### src/rtl/counter_snapshot_pkg.sv
// Shared types and constants for the counter snapshot sequencer.
// The optional timer is enabled by defining COUNTER_SNAPSHOT_TIMER_EN.
package counter_snapshot_pkg;

    localparam int NCNT    = 4;
    localparam int LATENCY = 6;
    localparam int IDX_W   = 2;

    typedef enum logic [1:0] {
        IDLE    = 2'd0,
        CAPTURE = 2'd1,
        DELTA   = 2'd2,
        PUBLISH = 2'd3
    } state_e;

endpackage

### src/rtl/counter_snapshot_ctrl_if.sv
// Bus bundle between the counter bank/host logic and the snapshot sequencer.
// The period field exists only when COUNTER_SNAPSHOT_TIMER_EN is defined.
interface counter_snapshot_ctrl_if #(
    parameter int size = 8
`ifdef COUNTER_SNAPSHOT_TIMER_EN
    ,
    parameter int per_w = 16
`endif
);
    import counter_snapshot_pkg::*;

    logic [size-1:0]  count0;
    logic [size-1:0]  count1;
    logic [size-1:0]  count2;
    logic [size-1:0]  count3;
    logic             sync_req;
    logic [IDX_W-1:0] rd_sel;
    logic [size-1:0]  rd_data;
    logic             ready;
    logic             busy;
    logic             overrun;
    logic             ovr_clr;
`ifdef COUNTER_SNAPSHOT_TIMER_EN
    logic [per_w-1:0] period;
`endif

    modport slave (
`ifdef COUNTER_SNAPSHOT_TIMER_EN
        input  period,
`endif
        input  count0, count1, count2, count3, sync_req, rd_sel, ovr_clr,
        output rd_data, ready, busy, overrun
    );

    modport master (
`ifdef COUNTER_SNAPSHOT_TIMER_EN
        output period,
`endif
        output count0, count1, count2, count3, sync_req, rd_sel, ovr_clr,
        input  rd_data, ready, busy, overrun
    );

endinterface

### src/rtl/counter_snapshot_ctrl_timer.sv
// Free-running period timer: pulses o_expire every i_period clocks.
// A new period is adopted only on reload; a zero period keeps the timer parked at 0.
module snapshot_timer #(
    parameter int per_w = 16
)(
    input  logic             clk,
    input  logic             rst,
    input  logic [per_w-1:0] i_period,
    output logic             o_expire
);
    logic [per_w-1:0] r_cnt;
    logic [per_w-1:0] r_per;
    logic             w_hit;
    logic             w_reload;

    assign w_hit    = (r_per != '0) && (r_cnt == r_per - per_w'(1));
    // A parked timer reloads every cycle so a freshly written period is picked up at once.
    assign w_reload = (r_per == '0) || w_hit;
    assign o_expire = w_hit;

    always_ff @(posedge clk or posedge rst) begin
        if (rst) begin
            r_cnt <= '0;
            r_per <= '0;
        end else if (w_reload) begin
            r_cnt <= '0;
            r_per <= i_period;
        end else begin
            r_cnt <= r_cnt + per_w'(1);
        end
    end

endmodule

### src/rtl/counter_snapshot_ctrl.sv
// Snapshot sequencer: captures four counters together, computes wrap-safe deltas
// one per cycle and publishes them atomically. Optional timer: COUNTER_SNAPSHOT_TIMER_EN.
module counter_snapshot_ctrl
    import counter_snapshot_pkg::*;
#(
    parameter int size = 8,
    parameter int ncnt = NCNT
`ifdef COUNTER_SNAPSHOT_TIMER_EN
    ,
    parameter int per_w = 16
`endif
)(
    input  logic                  clk,
    input  logic                  rst,
    counter_snapshot_ctrl_if.slave bus
);
    localparam logic [1:0] S_IDLE    = IDLE;
    localparam logic [1:0] S_CAPTURE = CAPTURE;
    localparam logic [1:0] S_DELTA   = DELTA;
    localparam logic [1:0] S_PUBLISH = PUBLISH;

    logic [1:0]       r_state;
    logic [1:0]       w_state_next;
    logic [IDX_W-1:0] r_idx;
    logic             r_ready;
    logic             r_busy;
    logic             r_overrun;
    logic             w_trig;
    logic [size-1:0]  w_count [ncnt];
    logic [size-1:0]  w_bank  [ncnt];

    assign w_count[0] = bus.count0;
    assign w_count[1] = bus.count1;
    assign w_count[2] = bus.count2;
    assign w_count[3] = bus.count3;

`ifdef COUNTER_SNAPSHOT_TIMER_EN
    logic w_tmr_expire;

    snapshot_timer #(
        .per_w (per_w)
    ) u_timer (
        .clk      (clk),
        .rst      (rst),
        .i_period (bus.period),
        .o_expire (w_tmr_expire)
    );

    assign w_trig = bus.sync_req | w_tmr_expire;
`else
    assign w_trig = bus.sync_req;
`endif

    always_comb begin
        w_state_next = r_state;
        case (r_state)
            S_IDLE:    if (w_trig) w_state_next = S_CAPTURE;
            S_CAPTURE: w_state_next = S_DELTA;
            S_DELTA:   if (r_idx == IDX_W'(NCNT - 1)) w_state_next = S_PUBLISH;
            S_PUBLISH: w_state_next = S_IDLE;
            default:   w_state_next = S_IDLE;
        endcase
    end

    always_ff @(posedge clk or posedge rst) begin
        if (rst) begin
            r_state   <= S_IDLE;
            r_idx     <= '0;
            r_ready   <= 1'b0;
            r_busy    <= 1'b0;
            r_overrun <= 1'b0;
        end else begin
            r_state <= w_state_next;
            r_busy  <= (w_state_next != S_IDLE);
            r_ready <= (r_state == S_PUBLISH);
            // A dropped trigger beats a simultaneous clear so no loss goes unreported.
            if (w_trig && (r_state != S_IDLE))
                r_overrun <= 1'b1;
            else if (bus.ovr_clr)
                r_overrun <= 1'b0;
            if (r_state == S_CAPTURE)
                r_idx <= '0;
            else if (r_state == S_DELTA)
                r_idx <= r_idx + IDX_W'(1);
        end
    end

    genvar gi;
    generate
        for (gi = 0; gi < ncnt; gi++) begin : g_lane
            logic [size-1:0] r_cap;
            logic [size-1:0] r_work;
            logic [size-1:0] r_prev;
            logic [size-1:0] r_bank;

            always_ff @(posedge clk or posedge rst) begin
                if (rst) begin
                    r_cap  <= '0;
                    r_work <= '0;
                    r_prev <= '0;
                    r_bank <= '0;
                end else begin
                    if (r_state == S_CAPTURE)
                        r_cap <= w_count[gi];
                    // Plain modulo subtraction makes the delta correct across counter wrap.
                    if ((r_state == S_DELTA) && (r_idx == IDX_W'(gi))) begin
                        r_work <= r_cap - r_prev;
                        r_prev <= r_cap;
                    end
                    if (r_state == S_PUBLISH)
                        r_bank <= r_work;
                end
            end

            assign w_bank[gi] = r_bank;
        end
    endgenerate

    assign bus.rd_data = w_bank[bus.rd_sel];
    assign bus.ready   = r_ready;
    assign bus.busy    = r_busy;
    assign bus.overrun = r_overrun;

endmodule

### src/flat_wrapper.sv
// flat-port wrapper written by rule: the top's interface ports become plain ports
module counter_snapshot_ctrl_flat import counter_snapshot_pkg::*;
#(
    parameter int size = 8,
    parameter int ncnt = NCNT

)
  (clk, rst, bus_count0, bus_count1, bus_count2, bus_count3, bus_sync_req, bus_rd_sel, bus_ovr_clr, bus_rd_data, bus_ready, bus_busy, bus_overrun);
  counter_snapshot_ctrl_if #(.size(size)) bus_i ();
  input  logic clk;
  input  logic rst;
  input wire logic [$bits(bus_i.count0)-1:0] bus_count0;
  input wire logic [$bits(bus_i.count1)-1:0] bus_count1;
  input wire logic [$bits(bus_i.count2)-1:0] bus_count2;
  input wire logic [$bits(bus_i.count3)-1:0] bus_count3;
  input wire logic [$bits(bus_i.sync_req)-1:0] bus_sync_req;
  input wire logic [$bits(bus_i.rd_sel)-1:0] bus_rd_sel;
  input wire logic [$bits(bus_i.ovr_clr)-1:0] bus_ovr_clr;
  output wire logic [$bits(bus_i.rd_data)-1:0] bus_rd_data;
  output wire logic [$bits(bus_i.ready)-1:0] bus_ready;
  output wire logic [$bits(bus_i.busy)-1:0] bus_busy;
  output wire logic [$bits(bus_i.overrun)-1:0] bus_overrun;
  assign bus_i.count0 = bus_count0;
  assign bus_i.count1 = bus_count1;
  assign bus_i.count2 = bus_count2;
  assign bus_i.count3 = bus_count3;
  assign bus_i.sync_req = bus_sync_req;
  assign bus_i.rd_sel = bus_rd_sel;
  assign bus_i.ovr_clr = bus_ovr_clr;
  assign bus_rd_data = bus_i.rd_data;
  assign bus_ready = bus_i.ready;
  assign bus_busy = bus_i.busy;
  assign bus_overrun = bus_i.overrun;
  counter_snapshot_ctrl #(.size(size), .ncnt(ncnt)) u_core (.clk(clk), .rst(rst), .bus(bus_i));
endmodule
### config.mk
export PLATFORM = asap7
export DESIGN_NAME = counter_snapshot_ctrl_flat
export DESIGN_NICKNAME = d
export VERILOG_FILES = /design/src/rtl/counter_snapshot_pkg.sv /design/src/rtl/counter_snapshot_ctrl_if.sv /design/src/rtl/counter_snapshot_ctrl_timer.sv /design/src/rtl/counter_snapshot_ctrl.sv /design/src/flat_wrapper.sv
export SDC_FILE = /design/constraint.sdc
export NUM_CORES = 1
export LEC_CHECK = 0
export BUFFER_PORTS_ARGS = -buffer_cell BUFx2_ASAP7_75t_R
export CAP_MARGIN = 5
export CORE_MARGIN = 1
export CORE_UTILIZATION = 30
export CORNER = WC
export DETAILED_ROUTE_END_ITERATION = 8
export PLACE_DENSITY = 0.55
export SLEW_MARGIN = 20
export SYNTH_ARGS = -nofsm -noshare
export SYNTH_HDL_FRONTEND = slang
export SYNTH_SLANG_ARGS = --single-unit
### constraint.sdc
# times in ps, capacitances in fF
create_clock -name clk -period 940 [get_ports clk]
set_input_delay 94 -clock clk [delete_from_list [all_inputs] [get_ports clk]]
set_output_delay 94 -clock clk [all_outputs]
set_load 1 [all_outputs]
==> results.ini, run 1 <==
[outcome]
status=complete, no violations

[placement]
place_area_sq_um=120
dp_cells=1009
hpwl_mm=1.43
io_buffers=48
place_ws_ps=311
place.gp.congestion=0.529

[logic_synthesis]
synthTopCellsByArea=DFFASRHQNx1 (47%), OA21x2 (9.2%), NAND2x1 (8.8%), AO21x1 (4.5%), XNOR2x2 (4.3%)
syn_avg_cell_area_sq_um=0.152
synth_commonest_cells=DFFASRHQNx1 (135), NAND2x1 (110), OA21x2 (98)
synth_top_area_share_pct=47.1
syn_inst=715
syn_area_sq_um=109
yosysMostFrequentCell=DFFASRHQNx1
seq_area_frac_synth_pct=47.1
yosysWarnings=1
synthFlopType=DFFASRHQNx1
synth_top_area_cell=DFFASRHQNx1
synth-async-reset-ratio_pct=100
synth_cell_type_count=37
synth-seq-cells=135

[cells_and_area]
fin_util_pct=35.8
insertedDiodeCount=0
final_cells=1078
drive_gt1_share_pct=37.1
layout.nets=967
fin_area_sq_um=128
area_delta_synth_final_pct=18.1

[route]
antenna_left=0
viasPerCell=6.31
wl_mm=2.00
dr_wl_m3_um=997
route.detailed.drc=0
num_vias=6801
m4WireLength_um=90
wl_m2_um=874
drt_iter0_markers=116
drt-wirelength-per-cell_um=1.86
drtPass1Iterations=3

[worst_hold_path]
min-delay-start=bus_count3[2]
min_path_type=in2reg

[sta]
hold_viol=0
rsz0062_at_grt=no
fmax_mhz=1600
hold_ws_ps=7.15
setup_tns_ps=0
setup_viol=0
period_needed_ps=627
worst_slack_ps=313
worst_pin_slew_ps=239
slew_viol_final=0
slew_headroom_pct=25.3
timing.final.crit_share_pct=66.7
finalClockSkew_ps=9.04

[floorplanning]
die_x_um=21.0
die_h_um=21.0
coreArea_sq_um=359
dieArea_sq_um=443
num_rows=70
initial_core_util_pct=30.3
ioPinCount=49

[global_route]
grt_max_degree=69
grt_pass1_wl_mm=3.20
grt_overflow_total=0
gr-usage-all-layers_pct=5.75
grt_pass1_vias=6314

[setup_path]
slowest_stage=DFFASRHQNx1
crit_chain=OR2x2 -> INVx2 -> BUFx2 -> NAND2x1 -> OA21x2
path_class=reg2reg
crit_start=u_core.r_state[1]$_DFF_PP0_
regToRegStartpoint=u_core.r_state[1]$_DFF_PP0_
critPathMaxStageDelay_ps=181
worst_setup_path_end_kind=register
crit_required_ps=1032
worst-path-max-fanout=30
arrival_ps=719
startpoint_type=register

[power]
ir_drop_mv=1.52
power_mw=0.895
swShare_pct=35.6
pwr-share-comb_pct=50.3
p_seq_share_pct=34.8
power.share.clock_pct=14.9
p_leak_nw=1130
p_int_mw=0.575
powerDensity_nw_per_um2=6970
switchingPower_mw=0.319

[clocking]
htree_levels=4
cts_tree=done
clkLatencyLatePin_ps=126
clk_path_buf_depth=2
clkTransAtPathRegs_ps=23
root_buffer=BUFx4
cts_buffers=17
clock-sinks=135

[flow_run]
drv_cap=0

## kinds of logic after synthesis
group	count (synthesis)	synth area share, %
flops	135	47.1
buf+inv	105	5.86
simple gates	180	14.5
xor+xnor	52	7.79
fa+ha+maj	13	1.84
compound gates	229	22.9
other cells	1	0.0402
## worst max-delay path, delay by kind of cell (launching register included)
family / cells / cell delay, ps
AO/OA/AOI/OAI: 1 / 36
AND/OR/NAND/NOR: 2 / 161
buffers and inverters: 2 / 206
flip-flops: 1 / 181
## area by class of cell
cell class	count	area [sq um]
tie	135	5.90
timing repair buffer	95	7.64
clock buffer	21	4.02
tap	140	4.08
fill	1752	231
sequential	135	51.2
clock inverter	11	1.28
inverter	67	3.19
multi-input combinational	474	51.2
## what timing repair did
action,in CTS,in global routing
hold buffers,27,8
setup buffers,0,0
gates resized for setup,0,0
hold endpoints to repair,25,23
endpoints found under the setup margin,0,0
## power by group through the flow
stage          Clock, mW  Combinational, mW  Sequential, mW
2_1_floorplan          0              0.422           0.300
3_3_place_gp           0              0.446           0.317
3_5_place_dp           0              0.450           0.316
4_1_cts            0.136              0.454           0.313
5_1_grt            0.140              0.476           0.319
6_report           0.133              0.450           0.312
## registers in the layout (all words and copies together), names as in the netlist
| register | cells |
|---|---|
| u_core.r_idx | 2 |
| u_core.g_lane.r_work | 32 |
| u_core.bus.overrun | 1 |
| u_core.r_state | 2 |
| u_core.g_lane.r_prev | 32 |
| u_core.g_lane.r_bank | 32 |
| u_core.bus.ready | 1 |
| u_core.g_lane.r_cap | 32 |
| u_core.bus.busy | 1 |
## routing by layer
metal | GRT usage [%] | vias to the layer above | share of wire, %
M7 | 0 | - | 0
M6 | 0 | 0 | 0
M5 | 1.47 | 0 | 2.0
M4 | 1.49 | 45 | 4.5
M3 | 11.6 | 194 | 50
M2 | 13.6 | 3935 | 44
M1 | - | 2627 | -
## layout by cell type (no fill, tap or decap), types with 4 or more instances in the layout
| cell type | n |
|---|---|
| XOR2x2 | 14 |
| INVx1 | 54 |
| AO22x1 | 11 |
| TIEHIx1 | 135 |
| BUFx10 | 18 |
| INVx2 | 9 |
| AOI22x1 | 4 |
| OA211x2 | 17 |
| NAND2x1 | 110 |
| XNOR2x2 | 29 |
| AND3x1 | 7 |
| AO221x1 | 5 |
| AO21x1 | 56 |
| DFFASRHQNx1 | 135 |
| INVx3 | 5 |
| OR3x1 | 5 |
| FAx1 | 4 |
| OA21x2 | 98 |
| BUFx2 | 89 |
| MAJx2 | 9 |
| XNOR2x1 | 9 |
| NOR2x1 | 23 |
| AOI21x1 | 20 |
| AND2x2 | 31 |
| INVx5 | 4 |
| OAI22x1 | 5 |
## worst paths after layout
path | endpoint | slack (ps) | cells after the start
max in group asynchronous | u_core.g_lane[0].r_prev[2]$_DFFE_PP0P_ | 666 | 6
worst max-delay path | u_core.g_lane[0].r_bank[7]$_DFFE_PP0P_ | 313 | 5
worst max register to register | u_core.g_lane[0].r_bank[7]$_DFFE_PP0P_ | 313 | 5
worst min-delay path | u_core.g_lane[3].r_cap[2]$_DFFE_PP0P_ | 7 | 2
min in group asynchronous | u_core.g_lane[1].r_cap[7]$_DFFE_PP0P_ | 11 | 3
worst min register to register | u_core.g_lane[2].r_bank[7]$_DFFE_PP0P_ | 87 | 1
(Power assumes the default switching activity.)
==> inputs of run 2 (changes only) <==
==> constraint.sdc (replaced) <==
# times in ps, capacitances in fF
create_clock -name clk -period 645 [get_ports clk]
set_input_delay 64.5 -clock clk [delete_from_list [all_inputs] [get_ports clk]]
set_output_delay 64.5 -clock clk [all_outputs]
set_load 1 [all_outputs]
==> run 2 against run 1 <==
  * Sequential power rose by 45%
  * Sequential share of layout area fell by 0.54 points
  * Combinational power rose by 48%
  * Clock-buffer cell count fell by 1
  * Hold slack improved by 1.8 ps
  * Power rose by 46%
  * Clock power rose by 42%
  * Flip-flop and latch count did not move
  * Global-route usage rose by 0.16 points
==> results.ini, run 2 (synthesized netlist as in run 1, its figures left out) <==
[route]
num_vias=7026
m4WireLength_um=96
dr_wl_m3_um=980
top_layer_used=M5
drtPass1Iterations=3
drt-wirelength-per-cell_um=1.83
wl_mm=2.04
wl_m2_um=913
antenna_left=0
drt_iter0_markers=199
viasPerCell=6.31
route.detailed.drc=0

[clocking]
cts_buffers=17
cts_resized=0
clkLatencyLatePin_ps=127
clkTransAtPathRegs_ps=24
clk_path_buf_depth=2
root_buffer=BUFx4
htree_levels=4
cts_tree=done
clock-sinks=135

[global_route]
grt_overflow_total=0
grt_pass1_wl_mm=3.31
gr-usage-all-layers_pct=5.90
grt_max_degree=66
grt_pass1_vias=6415

[sta]
slew_viol_final=0
period_needed_ps=548
hold_viol=0
setup_tns_ps=0
finalClockSkew_ps=8.68
fmax_mhz=1830
slew_headroom_pct=26.6
rsz0062_at_grt=no
setup_viol=0
worst_pin_slew_ps=235
timing.final.crit_share_pct=84.9

[cells_and_area]
layout.nets=1002
final_cell_mix=DFFASRHQNx1 (135), TIEHIx1 (135), BUFx2 (124)
fin_util_pct=36.3
area_delta_synth_final_pct=19.7
insertedDiodeCount=0
drive_gt1_share_pct=39.4

[floorplanning]
num_rows=70
dieArea_sq_um=443
die_h_um=21.0
die_x_um=21.0
initial_core_util_pct=30.3
ioPinCount=49
coreArea_sq_um=359

[setup_path]
crit_required_ps=738
worst-path-max-fanout=29
startpoint_type=register
worst_setup_path_end_kind=register
path_class=reg2reg
arrival_ps=640

[outcome]
status=complete, no violations

[power]
powerDensity_nw_per_um2=10000
ir_drop_mv=2.20
p_leak_nw=1150

[flow_run]
drv_cap=0

[placement]
hpwl_mm=1.45
place.gp.congestion=0.540
io_buffers=48

[worst_hold_path]
min_path_type=in2async

[run 2: changes by cell type in the layout (fill, tap and decap cells not counted), sizes merged]
cell	previous run	this run
BUF	116	150
CKINVDC	1	0
INV	77	79
[run 2: critical path, cell delays in order, from the launching register on]
cell and delay [ps]:
DFFASRHQNx1 140, OR2x2 111, INVx2 101, BUFx3 88
NAND2x1 30, OA21x2 35
[run 2: per-layer routing]
metal,vias up,global-route usage (%)
M7,-,0
M6,0,0
M5,0,1.55
M4,39,1.52
M3,217,11.3
M2,4074,14.6
M1,2696,-
[run 2: final timing paths]
path,start,to,slack (ps),depth (start not counted)
hold / removal,rst,u_core.g_lane[2].r_cap[3]$_DFFE_PP0P_,9,3
max in group asynchronous,rst,u_core.g_lane[1].r_bank[7]$_DFFE_PP0P_,452,4
setup / recovery,u_core.r_state[0]$_DFF_PP0_,u_core.g_lane[0].r_bank[3]$_DFFE_PP0P_,97,5
setup reg to reg,u_core.r_state[0]$_DFF_PP0_,u_core.g_lane[0].r_bank[3]$_DFFE_PP0P_,97,5
min in group clk,bus_ovr_clr,u_core.bus.overrun$_DFFE_PP0P_,20,5
hold reg to reg,u_core.g_lane[1].r_bank[7]$_DFFE_PP0P_,u_core.g_lane[1].r_bank[7]$_DFFE_PP0P_,86,1
[run 2: final cells by class]
type	count	area (sq um)
fill	1737	229
sequential	135	51.2
multi-input combinational	474	51.2
timing repair buffer	130	9.72
tie	135	5.90
tap	140	4.08
clock buffer	20	3.82
inverter	67	3.21
clock inverter	12	1.15
[run 2: what timing repair did]
action / CTS / global route
setup buffers: 0 / 0
hold buffers: 68 / 1
endpoints found under the hold margin: 96 / 1
[run 2: per-stage QoR]
step / total power, mW / setup WS [ps] / hold slack (ps) / instances / area, sq um
2_1_floorplan: 1.05 / 245 / 56.1 / 849 / 115
3_3_place_gp: 1.12 / 110 / 81.0 / 1008 / 120
3_5_place_dp: 1.12 / 99.8 / 81.0 / 1008 / 120
4_1_cts: 1.31 / 97.9 / 1.62 / 1108 / 130
5_1_grt: 1.36 / 74.5 / 10.3 / 1113 / 130
6_report: 1.30 / 97.4 / 8.93 / 1113 / 130
[run 2: report_power, final]
| group | internal, mW | switching, mW | leakage (nW) | total (mW) |
|---|---|---|---|---|
| clock | 0.104 | 0.0845 | 97.5 | 0.189 |
| sequential | 0.349 | 0.102 | 352 | 0.452 |
| combinational | 0.382 | 0.282 | 699 | 0.664 |
| total | 0.835 | 0.468 | 1150 | 1.30 |
